File: config.mk
export PLATFORM = asap7
export DESIGN_NAME = bcd_tick_counter_flat
export DESIGN_NICKNAME = d
export VERILOG_FILES = /design/src/rtl/bcd_tick_counter_if.sv /design/src/rtl/bcd_tick_counter.sv /design/src/flat_wrapper.sv
export SDC_FILE = /design/constraint.sdc
export NUM_CORES = 1
export LEC_CHECK = 0
export BUFFER_PORTS_ARGS = -buffer_cell BUFx2_ASAP7_75t_R
export CAP_MARGIN = 5
export CORE_MARGIN = 2
export CORE_UTILIZATION = 59
export CORNER = BC
export CTS_BUF_LIST = BUFx8_ASAP7_75t_R BUFx16f_ASAP7_75t_R
export CTS_CLUSTER_SIZE = 20
export DETAILED_ROUTE_END_ITERATION = 8
export PLACE_DENSITY = 0.82
export SLEW_MARGIN = 20
export SYNTH_ARGS = -nofsm -noshare
export SYNTH_HDL_FRONTEND = slang
export SYNTH_SLANG_ARGS = --single-unit
File: constraint.sdc
# times in ps, capacitances in fF
create_clock -name CLK -period 290 [get_ports CLK]
set_clock_uncertainty 10 [all_clocks]
set_input_delay 72.5 -clock CLK [delete_from_list [all_inputs] [get_ports CLK]]
set_output_delay 72.5 -clock CLK [all_outputs]
set_load 0.5 [all_outputs]
File: src/rtl/bcd_tick_counter_if.sv
// bcd_tick_counter_if: control/status bundle for bcd_tick_counter.
// Ports: EN, UP, LOAD, LOAD_VAL (master->slave); VAL, TICK, WRAP, ZERO (slave->master).
interface bcd_tick_counter_if #(
    parameter int DIGITS = 4
);
    logic                  EN;
    logic                  UP;
    logic                  LOAD;
    logic [4*DIGITS-1:0]   LOAD_VAL;
    logic [4*DIGITS-1:0]   VAL;
    logic                  TICK;
    logic                  WRAP;
    logic                  ZERO;

    modport master (
        output EN, UP, LOAD, LOAD_VAL,
        input  VAL, TICK, WRAP, ZERO
    );

    modport slave (
        input  EN, UP, LOAD, LOAD_VAL,
        output VAL, TICK, WRAP, ZERO
    );
endinterface

File: src/rtl/bcd_tick_counter.sv
// bcd_tick_counter: prescaled multi-digit up/down counter, per-digit modulus.
// Ports: CLK, RST (sync, active-high); bus (slave): EN UP LOAD LOAD_VAL / VAL TICK WRAP ZERO.
module bcd_tick_counter #(
    parameter logic [31:0] PRESCALE = 32'd1_000_000,
    parameter int          DIGITS   = 4,
    parameter logic [31:0] DIG_MOD  = 32'h0000_6A6A
) (
    input  logic              CLK,
    input  logic              RST,
    bcd_tick_counter_if.slave bus
);

    localparam logic [31:0] PS_MAX = PRESCALE - 32'd1;

    function automatic bit f_params_ok();
        logic [3:0] nib;
        if (PRESCALE == 32'd0) return 1'b0;
        if (DIGITS < 1 || DIGITS > 8) return 1'b0;
        for (int i = 0; i < DIGITS; i++) begin
            nib = DIG_MOD[4*i +: 4];
            if (nib < 4'd2 || nib > 4'd10) return 1'b0;
        end
        return 1'b1;
    endfunction

    localparam bit PARAMS_OK = f_params_ok();

    logic [31:0]             r_psc;
    logic [DIGITS-1:0][3:0]  r_dig;
    logic [DIGITS-1:0][3:0]  w_dig_nxt;
    logic [DIGITS-1:0][3:0]  w_load;
    logic                    w_tick;

    // A step only happens on enabled, non-load, non-reset cycles.
    assign w_tick = !RST && !bus.LOAD && bus.EN && (r_psc == PS_MAX);

    for (genvar g = 0; g < DIGITS; g++) begin : g_dig
        localparam logic [3:0] MOD = DIG_MOD[4*g +: 4];
        localparam logic [3:0] TOP = MOD - 4'd1;

        logic       w_ci;
        logic       w_co;
        logic       w_end;
        logic [3:0] w_nxt;
        logic [3:0] w_lv;

        // Carry/borrow ripples combinationally from digit 0 upward.
        if (g == 0) begin : g_first
            assign w_ci = w_tick;
        end else begin : g_rest
            assign w_ci = g_dig[g-1].w_co;
        end

        assign w_end = bus.UP ? (r_dig[g] == TOP) : (r_dig[g] == 4'd0);
        assign w_co  = w_ci && w_end;

        assign w_nxt = !w_ci  ? r_dig[g] :
                       bus.UP ? (w_end ? 4'd0 : r_dig[g] + 4'd1) :
                                (w_end ? TOP  : r_dig[g] - 4'd1);

        assign w_lv          = bus.LOAD_VAL[4*g +: 4];
        assign w_load[g]     = (w_lv >= MOD) ? TOP : w_lv;
        assign w_dig_nxt[g]  = w_nxt;
    end

    always_ff @(posedge CLK) begin
        if (RST) begin
            r_psc <= '0;
            r_dig <= '0;
        end else if (bus.LOAD) begin
            r_psc <= '0;
            r_dig <= w_load;
        end else if (bus.EN) begin
            r_psc <= w_tick ? 32'd0 : r_psc + 32'd1;
            r_dig <= w_dig_nxt;
        end
    end

    assign bus.VAL  = r_dig;
    assign bus.TICK = w_tick;
    assign bus.WRAP = g_dig[DIGITS-1].w_co;
    assign bus.ZERO = (r_dig == '0);

    always_ff @(posedge CLK) begin : p_param_chk
        assert (PARAMS_OK)
        else $error("bcd_tick_counter: illegal PRESCALE/DIGITS/DIG_MOD");
    end

endmodule
File: src/flat_wrapper.sv
// flat-port wrapper written by rule: the top's interface ports become plain ports
module bcd_tick_counter_flat 
#(
    parameter logic [31:0] PRESCALE = 32'd1_000_000,
    parameter int          DIGITS   = 4,
    parameter logic [31:0] DIG_MOD  = 32'h0000_6A6A
)
  (CLK, RST, bus_EN, bus_UP, bus_LOAD, bus_LOAD_VAL, bus_VAL, bus_TICK, bus_WRAP, bus_ZERO);
  bcd_tick_counter_if #(.DIGITS(DIGITS)) bus_i ();
  input  logic CLK;
  input  logic RST;
  input wire logic [$bits(bus_i.EN)-1:0] bus_EN;
  input wire logic [$bits(bus_i.UP)-1:0] bus_UP;
  input wire logic [$bits(bus_i.LOAD)-1:0] bus_LOAD;
  input wire logic [$bits(bus_i.LOAD_VAL)-1:0] bus_LOAD_VAL;
  output wire logic [$bits(bus_i.VAL)-1:0] bus_VAL;
  output wire logic [$bits(bus_i.TICK)-1:0] bus_TICK;
  output wire logic [$bits(bus_i.WRAP)-1:0] bus_WRAP;
  output wire logic [$bits(bus_i.ZERO)-1:0] bus_ZERO;
  assign bus_i.EN = bus_EN;
  assign bus_i.UP = bus_UP;
  assign bus_i.LOAD = bus_LOAD;
  assign bus_i.LOAD_VAL = bus_LOAD_VAL;
  assign bus_VAL = bus_i.VAL;
  assign bus_TICK = bus_i.TICK;
  assign bus_WRAP = bus_i.WRAP;
  assign bus_ZERO = bus_i.ZERO;
  bcd_tick_counter #(.PRESCALE(PRESCALE), .DIGITS(DIGITS), .DIG_MOD(DIG_MOD)) u_core (.CLK(CLK), .RST(RST), .bus(bus_i));
endmodule
==> results of run 1 <==
state kept, by name (all words and copies together), names as in the netlist:
name	count
u_core.bus.VAL	16
u_core.r_psc	32
layout by cell type, fill, tap and decap left out, types with 4 or more instances in the layout:
cell type / count
AND3x1: 25
AO32x1: 4
XOR2x2: 20
OAI21x1: 9
DFFHQNx1: 48
OR2x2: 16
AO21x1: 19
NOR2x1: 12
BUFx2: 38
OA21x2: 9
AND5x1: 5
AOI211x1: 4
NAND2x1: 17
OR3x1: 29
AND4x1: 10
AOI21x1: 7
OR4x1: 28
INVx1: 25
BUFx8: 5
XNOR2x2: 8
OA211x2: 12
AND2x2: 22
OR5x1: 7
BUFx3: 40
logic make-up after synthesis:
family	after synthesis	share of synthesized area, %
and+or+nand+nor	179	36.4
xor gates and xnor gates	28	9.67
buffers and inverters	48	5.93
DFF	48	30.1
AOI/OAI and AO/OA	71	17.9
metal layers:
metal	routed length (um)	track usage (%)	up-vias
M7	0	0	-
M1	-	-	1482
M3	516	15.6	236
M5	31	1.92	0
M6	0	0	0
M2	356	15.2	1984
M4	90	1.23	29
metrics by stage:
stage | setup WS, ps | TNS, ps
2_1_floorplan | 14.0 | 0
3_3_place_gp | 8.13 | 0
4_1_cts | -2.30 | -2.30
3_5_place_dp | 5.28 | 0
5_1_grt | -7.91 | -7.91
6_report | -2.30 | -2.30
layout make-up:
cell class                      count  area share (%)
Clock buffer                        6            2.19
Inverter                           26            2.11
Multi-Input combinational cell    278            55.0
Timing Repair Buffer               78            11.5
Clock inverter                      2           0.240
Tap cell                           64            3.42
Sequential cell                    48            25.6
power breakdown:
group | total, mW | internal [mW] | switching, mW
combinational | 0.111 | 0.0587 | 0.0521
clock | 0.204 | 0.112 | 0.0917
sequential | 0.267 | 0.256 | 0.0107
total | 0.582 | 0.427 | 0.155
worst register-to-register path: cells and delay by family, from the launching register on:
family	cells	stage delay (ps)
simple gates	5	155
flops	1	45
buf+inv	1	19
xor+xnor	1	27
worst max path at each step:
stage / endpoint / cells past startpoint / slack, ps / startpoint
2_1_floorplan: bus_WRAP / 6 / 14 / bus_UP
3_3_place_gp: bus_WRAP / 8 / 8 / bus_EN
3_5_place_dp: bus_WRAP / 8 / 5 / bus_EN
4_1_cts: bus_WRAP / 7 / -2 / u_core.r_psc[3]
5_1_grt: bus_WRAP / 7 / -8 / u_core.r_psc[8]
6_report: bus_WRAP / 7 / -2 / u_core.r_psc[8]
what timing repair did:
item | 4_1_cts | 5_1_grt
hold buffers | 0 | 0
resized for setup | 6 | 0
setup buffers | 4 | 9
setup endpoints to repair | 2 | 1
pin swaps | 4 | 5
endpoints found under the hold margin | 0 | 0
==> results.toml, run 1 <==
[status]
status = "finished with violations"
violations = "negative setup slack"

[synthesis]
synthDistinctLibCells = 31
ys_seq_area_share_pct = 30.1
yosys_register_bits = 48
synthTopCellsByCount = "DFFHQNx1, OR3x1, OR4x1"
synth_area_leaders = "DFFHQNx1, XOR2x2, OR4x1"
avgSynthCellArea_um2 = 0.124
syn_area_um2 = 46.4
yosysTopAreaCell = "DFFHQNx1"
synth_ff_type = "DFFHQNx1"
syn_inst = 374
post-synth-top-count-cell = "DFFHQNx1"
synth_nets = 395
async_reset_ff_share_pct = 0
yosysTopAreaCellShare_pct = 30.1
ys_warn_count = 1

[place]
port_buffers = 39
dpl.hpwl_um = 740
gp_congestion = 0.602
placed_cell_area_um2 = 51.8
dp.cells = 481

[finish]
layout.area.seq_um2 = 14.0
final_util_pct = 71.9
antennaDiodeCount = 0
final_cells = 502
area_growth_pct = 17.7
drive_gt1_share_pct = 41.6
final_nets = 458
multiInputGateArea_um2 = 30.0
fillCellCount = 418
final_area_um2 = 54.6

[pwr]
p_leak_nw = 36.7
ir_drop_mv = 3.09
power-per-cell-area_nw_per_um2 = 10600
finalPower_mw = 0.582

[sta]
worst_slew_pin_slew_ps = 69.8
slew_violations = 0
hold_viol_final = 0
fin_crit_sh_pct = 101
hold_slack_ps = 37.8
setup_violations = 1
min_period_ps = 292
fin_ws_ps = -2.30
fmax_mhz = 3420
rsz0062_at_grt = "yes"
max_slew_margin_pct = 78.2

[clock_network]
cts_tree = "built"
cts_buffers = 5
cts_sinks = 48
cts.root.buffer_cell = "BUFx8"
path_clk_slew_ps = 15
insertion_delay_ps = 38
clockBufferDepth = 2
htreeDepth = 2

[route]
drc_errors = 0
dr.first_iter.drc_count = 132
vias = 3731
viasPerCell = 7.43
drt_first_pass_iters = 4
routedWlPerCell_um = 1.98
ant_nets = 0
wl_um = 995

[worst_setup_path]
critPathLaunchType = "register"
worstReg2RegEnd = "u_core.r_psc[25]"
cp.required_ps = 208
crit_fanout = 3
cp_common_cell = "AND4x1"
crit_path_max_incr_delay_ps = 41
critPathKind = "register to primary output"
crit_buf_inv = 2
r2r_start = "u_core.r_psc[3]"
worstRegToRegCells = 7
crit_chain = "AND4x1 > AND5x2 > AND3x4 > NAND2x2 > INVx2 > AND4x1 > BUFx3"
r2r_setup_slack_ps = 27
cpMaxStageDelayCell = "DFFHQNx1"
crit_arrival_ps = 210
cp_top_family = "simple AND/OR/NAND/NOR gates"
crit_path_end_kind = "primary output"

[global_routing]
grt-ovfl-total = 0
grt_pass1_vias = 3474
grt_util_all_layers_pct = 7.09
grt_max_degree = 31
grt_pass1_wl_um = 1590

[floorplanning]
core_area_um2 = 76.0
die_x_um = 12.9
initial_utilization_pct = 61.1
rows = 32
io_pins = 40
die_area_um2 = 166
fp.dieH_um = 12.9

[run]
maxCapViolations = 0

[worst_hold_path]
hp-start = "u_core.r_psc[4]"
hp-class = "register to register"
min_to = "u_core.r_psc[4]"
whs_path_depth = 2
No activity file was read; power rests on OpenSTA's default activity.
==> run 2, diff against run 1 <==
ABC_AREA = 1   (was default)
PLACE_DENSITY = 0.84   (was 0.82)
==> results.toml, run 2 <==
[finish]
final_area_um2 = 60.9
drive_gt1_share_pct = 31.4
antennaDiodeCount = 0
final_nets = 533
largest_reg_flops = 32
top_register = "u_core.r_psc"
mostFrequentLayoutCell = "NOR2x1"
final_util_pct = 69.8
layout_common_cells = "NOR2x1, INVx1, NAND2x1, DFFHQNx1, BUFx2"
area_growth_pct = 12.0
fillCellCount = 454

[synthesis]
yosysTopAreaCell = "DFFHQNx1"
synth_compound_area_share_pct = 21.8
synthTopCellsByCount = "NOR2x1, INVx1, DFFHQNx1"
yosys.area_share.xor_xnor_pct = 2.95
yosys_register_bits = 48
post-synth-top-count-cell = "NOR2x1"
ys_warn_count = 1
synthDistinctLibCells = 38
synth-simple-area-share_pct = 41.3
avgSynthCellArea_um2 = 0.117
syn_area_um2 = 54.3
ys_seq_area_share_pct = 25.8
synth-adder-area-share_pct = 0
yosysTopAreaCellShare_pct = 25.8
syn_inst = 463
synth_area_leaders = "DFFHQNx1, NOR2x1, NAND2x1"
async_reset_ff_share_pct = 0
synth_nets = 484
synth_comb_area_leader = "simple AND/OR/NAND/NOR gates"
synth_ff_type = "DFFHQNx1"

[worst_hold_path]
hp-class = "register to register"

[place]
placed_cell_area_um2 = 59.1
port_buffers = 39
place_ws_ps = 18.5
dpl.hpwl_um = 812
gp_congestion = 0.543

[floorplanning]
die_x_um = 13.6
die_area_um2 = 185
io_pins = 40
core_area_um2 = 87.2
fp.dieH_um = 13.6
rows = 34
initial_utilization_pct = 62.3

[sta]
hold_viol_final = 0
fmax_mhz = 3500
slew_violations = 0
worst_slew_pin_slew_ps = 60.3
setup_tns_ps = 0
min_period_ps = 285
fin_ws_ps = 4.58
fin_crit_sh_pct = 98.4
rsz0062_at_grt = "yes"
max_slew_margin_pct = 81.1
setup_violations = 0

[route]
drt_first_pass_iters = 4
vias = 3916
wl_um = 1010
ant_nets = 0
dr.first_iter.drc_count = 57
drc_errors = 0
viasPerCell = 6.74
routedWlPerCell_um = 1.73

[global_routing]
grt_pass1_vias = 3758
use_m3_pct = 14.7
grt_util_all_layers_pct = 6.73
grt-ovfl-total = 0
use_m2_pct = 14.6
m4_usage_pct = 1.30
busiest_layer = "M3"
grt_max_degree = 20
grt_pass1_wl_um = 1670

[worst_setup_path]
critPathLaunchType = "register"
r2r_setup_slack_ps = 49
crit_arrival_ps = 203
cp.required_ps = 208
crit_path_end_kind = "primary output"
critPathKind = "register to primary output"
crit_fanout = 3

[pwr]
ir_drop_mv = 4.31
swShare_pct = 29.5
p_leak_nw = 37.0
p_seq_share_pct = 43.3
p_clk_share_pct = 34.1
p_int_mw = 0.435
power-per-cell-area_nw_per_um2 = 10100
power_switching_mw = 0.182
combinationalPowerShare_pct = 22.6

[clock_network]
cts.root.buffer_cell = "BUFx8"
clockBufferDepth = 2
cts_tree = "built"
cts_sinks = 48
insertion_delay_ps = 39
cts_buffers = 5
path_clk_slew_ps = 18
htreeDepth = 2

[status]
status = "finished clean"

[run]
maxCapViolations = 0
==> run 2: repair_timing <==
| item | in CTS | in global routing |
|---|---|---|
| setup buffers | 0 | 3 |
| setup endpoints to repair | 0 | 2 |
| hold buffers | 0 | 0 |
| resized for setup | 0 | 7 |
==> run 2: cells by family after synthesis <==
family | Yosys count
compound gates | 104
xor+xnor | 10
buf+inv | 80
flops | 48
simple gates | 221
==> run 2: critical path: stages (launching register included) <==
cell and delay (ps):
DFFHQNx1 49, NOR2x2 16, NAND2x2 13, INVx3 9, NAND2x2 8, INVx2 7
NAND2x2 8, NOR2x1 11, AND5x1 28, BUFx3 14
==> run 2: cell type report <==
cell class | count | area (um^2) | share of cell area [%]
multi-input combinational | 335 | 36.0 | 59.1
sequential | 48 | 14.1 | 23.1
timing repair buffer | 55 | 4.26 | 6.99
inverter | 67 | 3.24 | 5.32
tap | 68 | 1.98 | 3.26
clock buffer | 6 | 1.20 | 1.96
clock inverter | 2 | 0.190 | 0.311
==> run 2: path summary, 6_finish.rpt <==
check                                 startpoint           endpoint  cells past startpoint
worst max-delay path             u_core.r_psc[0]           bus_WRAP                      9
worst min-delay path            u_core.r_psc[21]   u_core.r_psc[21]                      1
worst max register to register  u_core.r_psc[24]  u_core.bus.VAL[7]                     10
worst min register to register  u_core.r_psc[21]   u_core.r_psc[21]                      1
==> run 2: power groups by stage <==
stage,registers (mW),logic [mW],clock network (mW)
3_3_place_gp,0.276,0.138,0
4_1_cts,0.267,0.140,0.212
3_5_place_dp,0.276,0.139,0
5_1_grt,0.268,0.146,0.219
6_report,0.267,0.139,0.210
2_1_floorplan,0.273,0.114,0
==> run 2: through the flow <==
step | hold slack [ps] | std cells | total power, mW
CTS | 31.9 | 578 | 0.619
detailed placement | 31.7 | 570 | 0.415
finish | 32.1 | 581 | 0.617
floorplan | 29.8 | 463 | 0.387
global placement | 30.7 | 570 | 0.413
global route | 33.8 | 581 | 0.632
==> run 2: per-layer routing <==
| layer | wire length, um | share of wire (%) |
|---|---|---|
| M7 | 0 | 0 |
| M6 | 0 | 0 |
| M5 | 34 | 3.4 |
| M4 | 79 | 7.8 |
| M3 | 521 | 52 |
| M2 | 372 | 37 |
==> run 3, diff against run 2 <==
PLACE_DENSITY = 0.77   (was 0.84)
==> results.toml, run 3 (synthesis results as in run 2) <==
[sta]
setup_violations = 0
fmax_mhz = 3520
min_period_ps = 284
slew_violations = 0
setup_tns_ps = 0
hold_slack_ps = 32.5
max_slew_margin_pct = 81.4
fin_ws_ps = 6.29
hold_viol_final = 0
worst_slew_pin_slew_ps = 59.5
fin_crit_sh_pct = 97.8

[finish]
final_area_um2 = 60.9
largest_reg_flops = 32
final_cells = 583
layout_common_cells = "NOR2x1, INVx1, DFFHQNx1"
drive_gt1_share_pct = 31.3
area_growth_pct = 12.1
antennaDiodeCount = 0
mostFrequentLayoutCell = "NOR2x1"
final_util_pct = 69.8
top_register = "u_core.r_psc"
final_nets = 535

[place]
port_buffers = 39
dp.cells = 570
placed_cell_area_um2 = 59.1
place_ws_ps = 17.9
gp_congestion = 0.554
dpl.hpwl_um = 825

[floorplanning]
io_pins = 40
die_x_um = 13.6
fp.dieH_um = 13.6
die_area_um2 = 185
rows = 34
initial_utilization_pct = 62.3
core_area_um2 = 87.2

[route]
drc_errors = 0
drt_first_pass_iters = 2
dr.first_iter.drc_count = 80
top_layer_used = "M5"
dr_wl_m4_um = 67
route.m3.wl_um = 514
vias = 3884
wl_m2_um = 394
viasPerCell = 6.66
routedWlPerCell_um = 1.73
wl_um = 1010
ant_nets = 0

[global_routing]
grt-ovfl-total = 0
grt_util_all_layers_pct = 6.73
grt_max_degree = 20
grt_pass1_vias = 3720
grt_pass1_wl_um = 1670

[worst_setup_path]
critPathLaunchType = "register"
crit_path_end_kind = "primary output"
critPathKind = "register to primary output"
cp.required_ps = 208
cpMaxStageDelayCell = "DFFHQNx1"
crit_chain = "NOR2x2 > NAND2x2 > INVx3 > NAND2x2 > INVx2 > NAND2x2 > NOR2x1 > BUFx3 > BUFx2"
crit_fanout = 3
crit_path_max_incr_delay_ps = 49
crit_arrival_ps = 201
cp_common_cell = "NAND2x2"

[clock_network]
cts_sinks = 48
cts_tree = "built"
htreeDepth = 2
postCtsHoldBufs = 0
cts_buffers = 5
path_clk_slew_ps = 17
insertion_delay_ps = 39
clockBufferDepth = 2
cts.root.buffer_cell = "BUFx8"

[run]
maxCapViolations = 0

[pwr]
p_leak_nw = 37.0
finalPower_mw = 0.611
ir_drop_mv = 3.76
power-per-cell-area_nw_per_um2 = 10000

[worst_hold_path]
hp-class = "register to register"

[status]
status = "finished clean"
run 3: cell count changes in the layout (fill, tap and decap cells not counted):
cell / change
BUFx2: +1
BUFx3: +1
DFFHQNx1: +1
DFFHQNx2: -1
INVx2: +1
INVx6: -1
NOR2x1: +1
NOR2x2: -1
run 3: repair_timing:
action,in CTS,in global routing
setup buffers,0,5
gates resized for setup,0,4
setup endpoints to repair,0,2
run 3: final cells by class:
type | count | area [um^2]
repair buffers | 57 | 4.42
flip-flops and latches | 48 | 14.0
inverters | 67 | 3.24
well taps | 68 | 1.98
clock inverters | 2 | 0.131
clock buffers | 6 | 1.20
multi-input cells | 335 | 35.9
fillers | 481 | 26.3
run 3: critical path: cells and delay by family (launching register included):
kind / cells / cell delay [ps]
flops: 1 / 49
simple gates: 5 / 66
buf+inv: 4 / 45
run 3: path summary, 6_finish.rpt:
| kind | from | to | slack (ps) | depth (start not counted) |
|---|---|---|---|---|
| worst max-delay path | u_core.r_psc[0] | bus_TICK | 6 | 9 |
| worst min-delay path | u_core.r_psc[7] | u_core.r_psc[7] | 33 | 1 |
| worst max register to register | u_core.r_psc[16] | u_core.bus.VAL[7] | 61 | 9 |
| worst min register to register | u_core.r_psc[7] | u_core.r_psc[7] | 33 | 1 |
run 3: routing by layer:
metal | track usage (%) | vias to the layer above
M1 | - | 1609
M2 | 14.7 | 2080
M3 | 14.6 | 171
M4 | 1.39 | 24
M5 | 1.54 | 0
M6 | 0 | 0
M7 | 0 | -
run 3: power breakdown:
group / switching (mW) / internal (mW)
logic: 0.0767 / 0.0632
clock network: 0.0920 / 0.112
registers: 0.00946 / 0.258
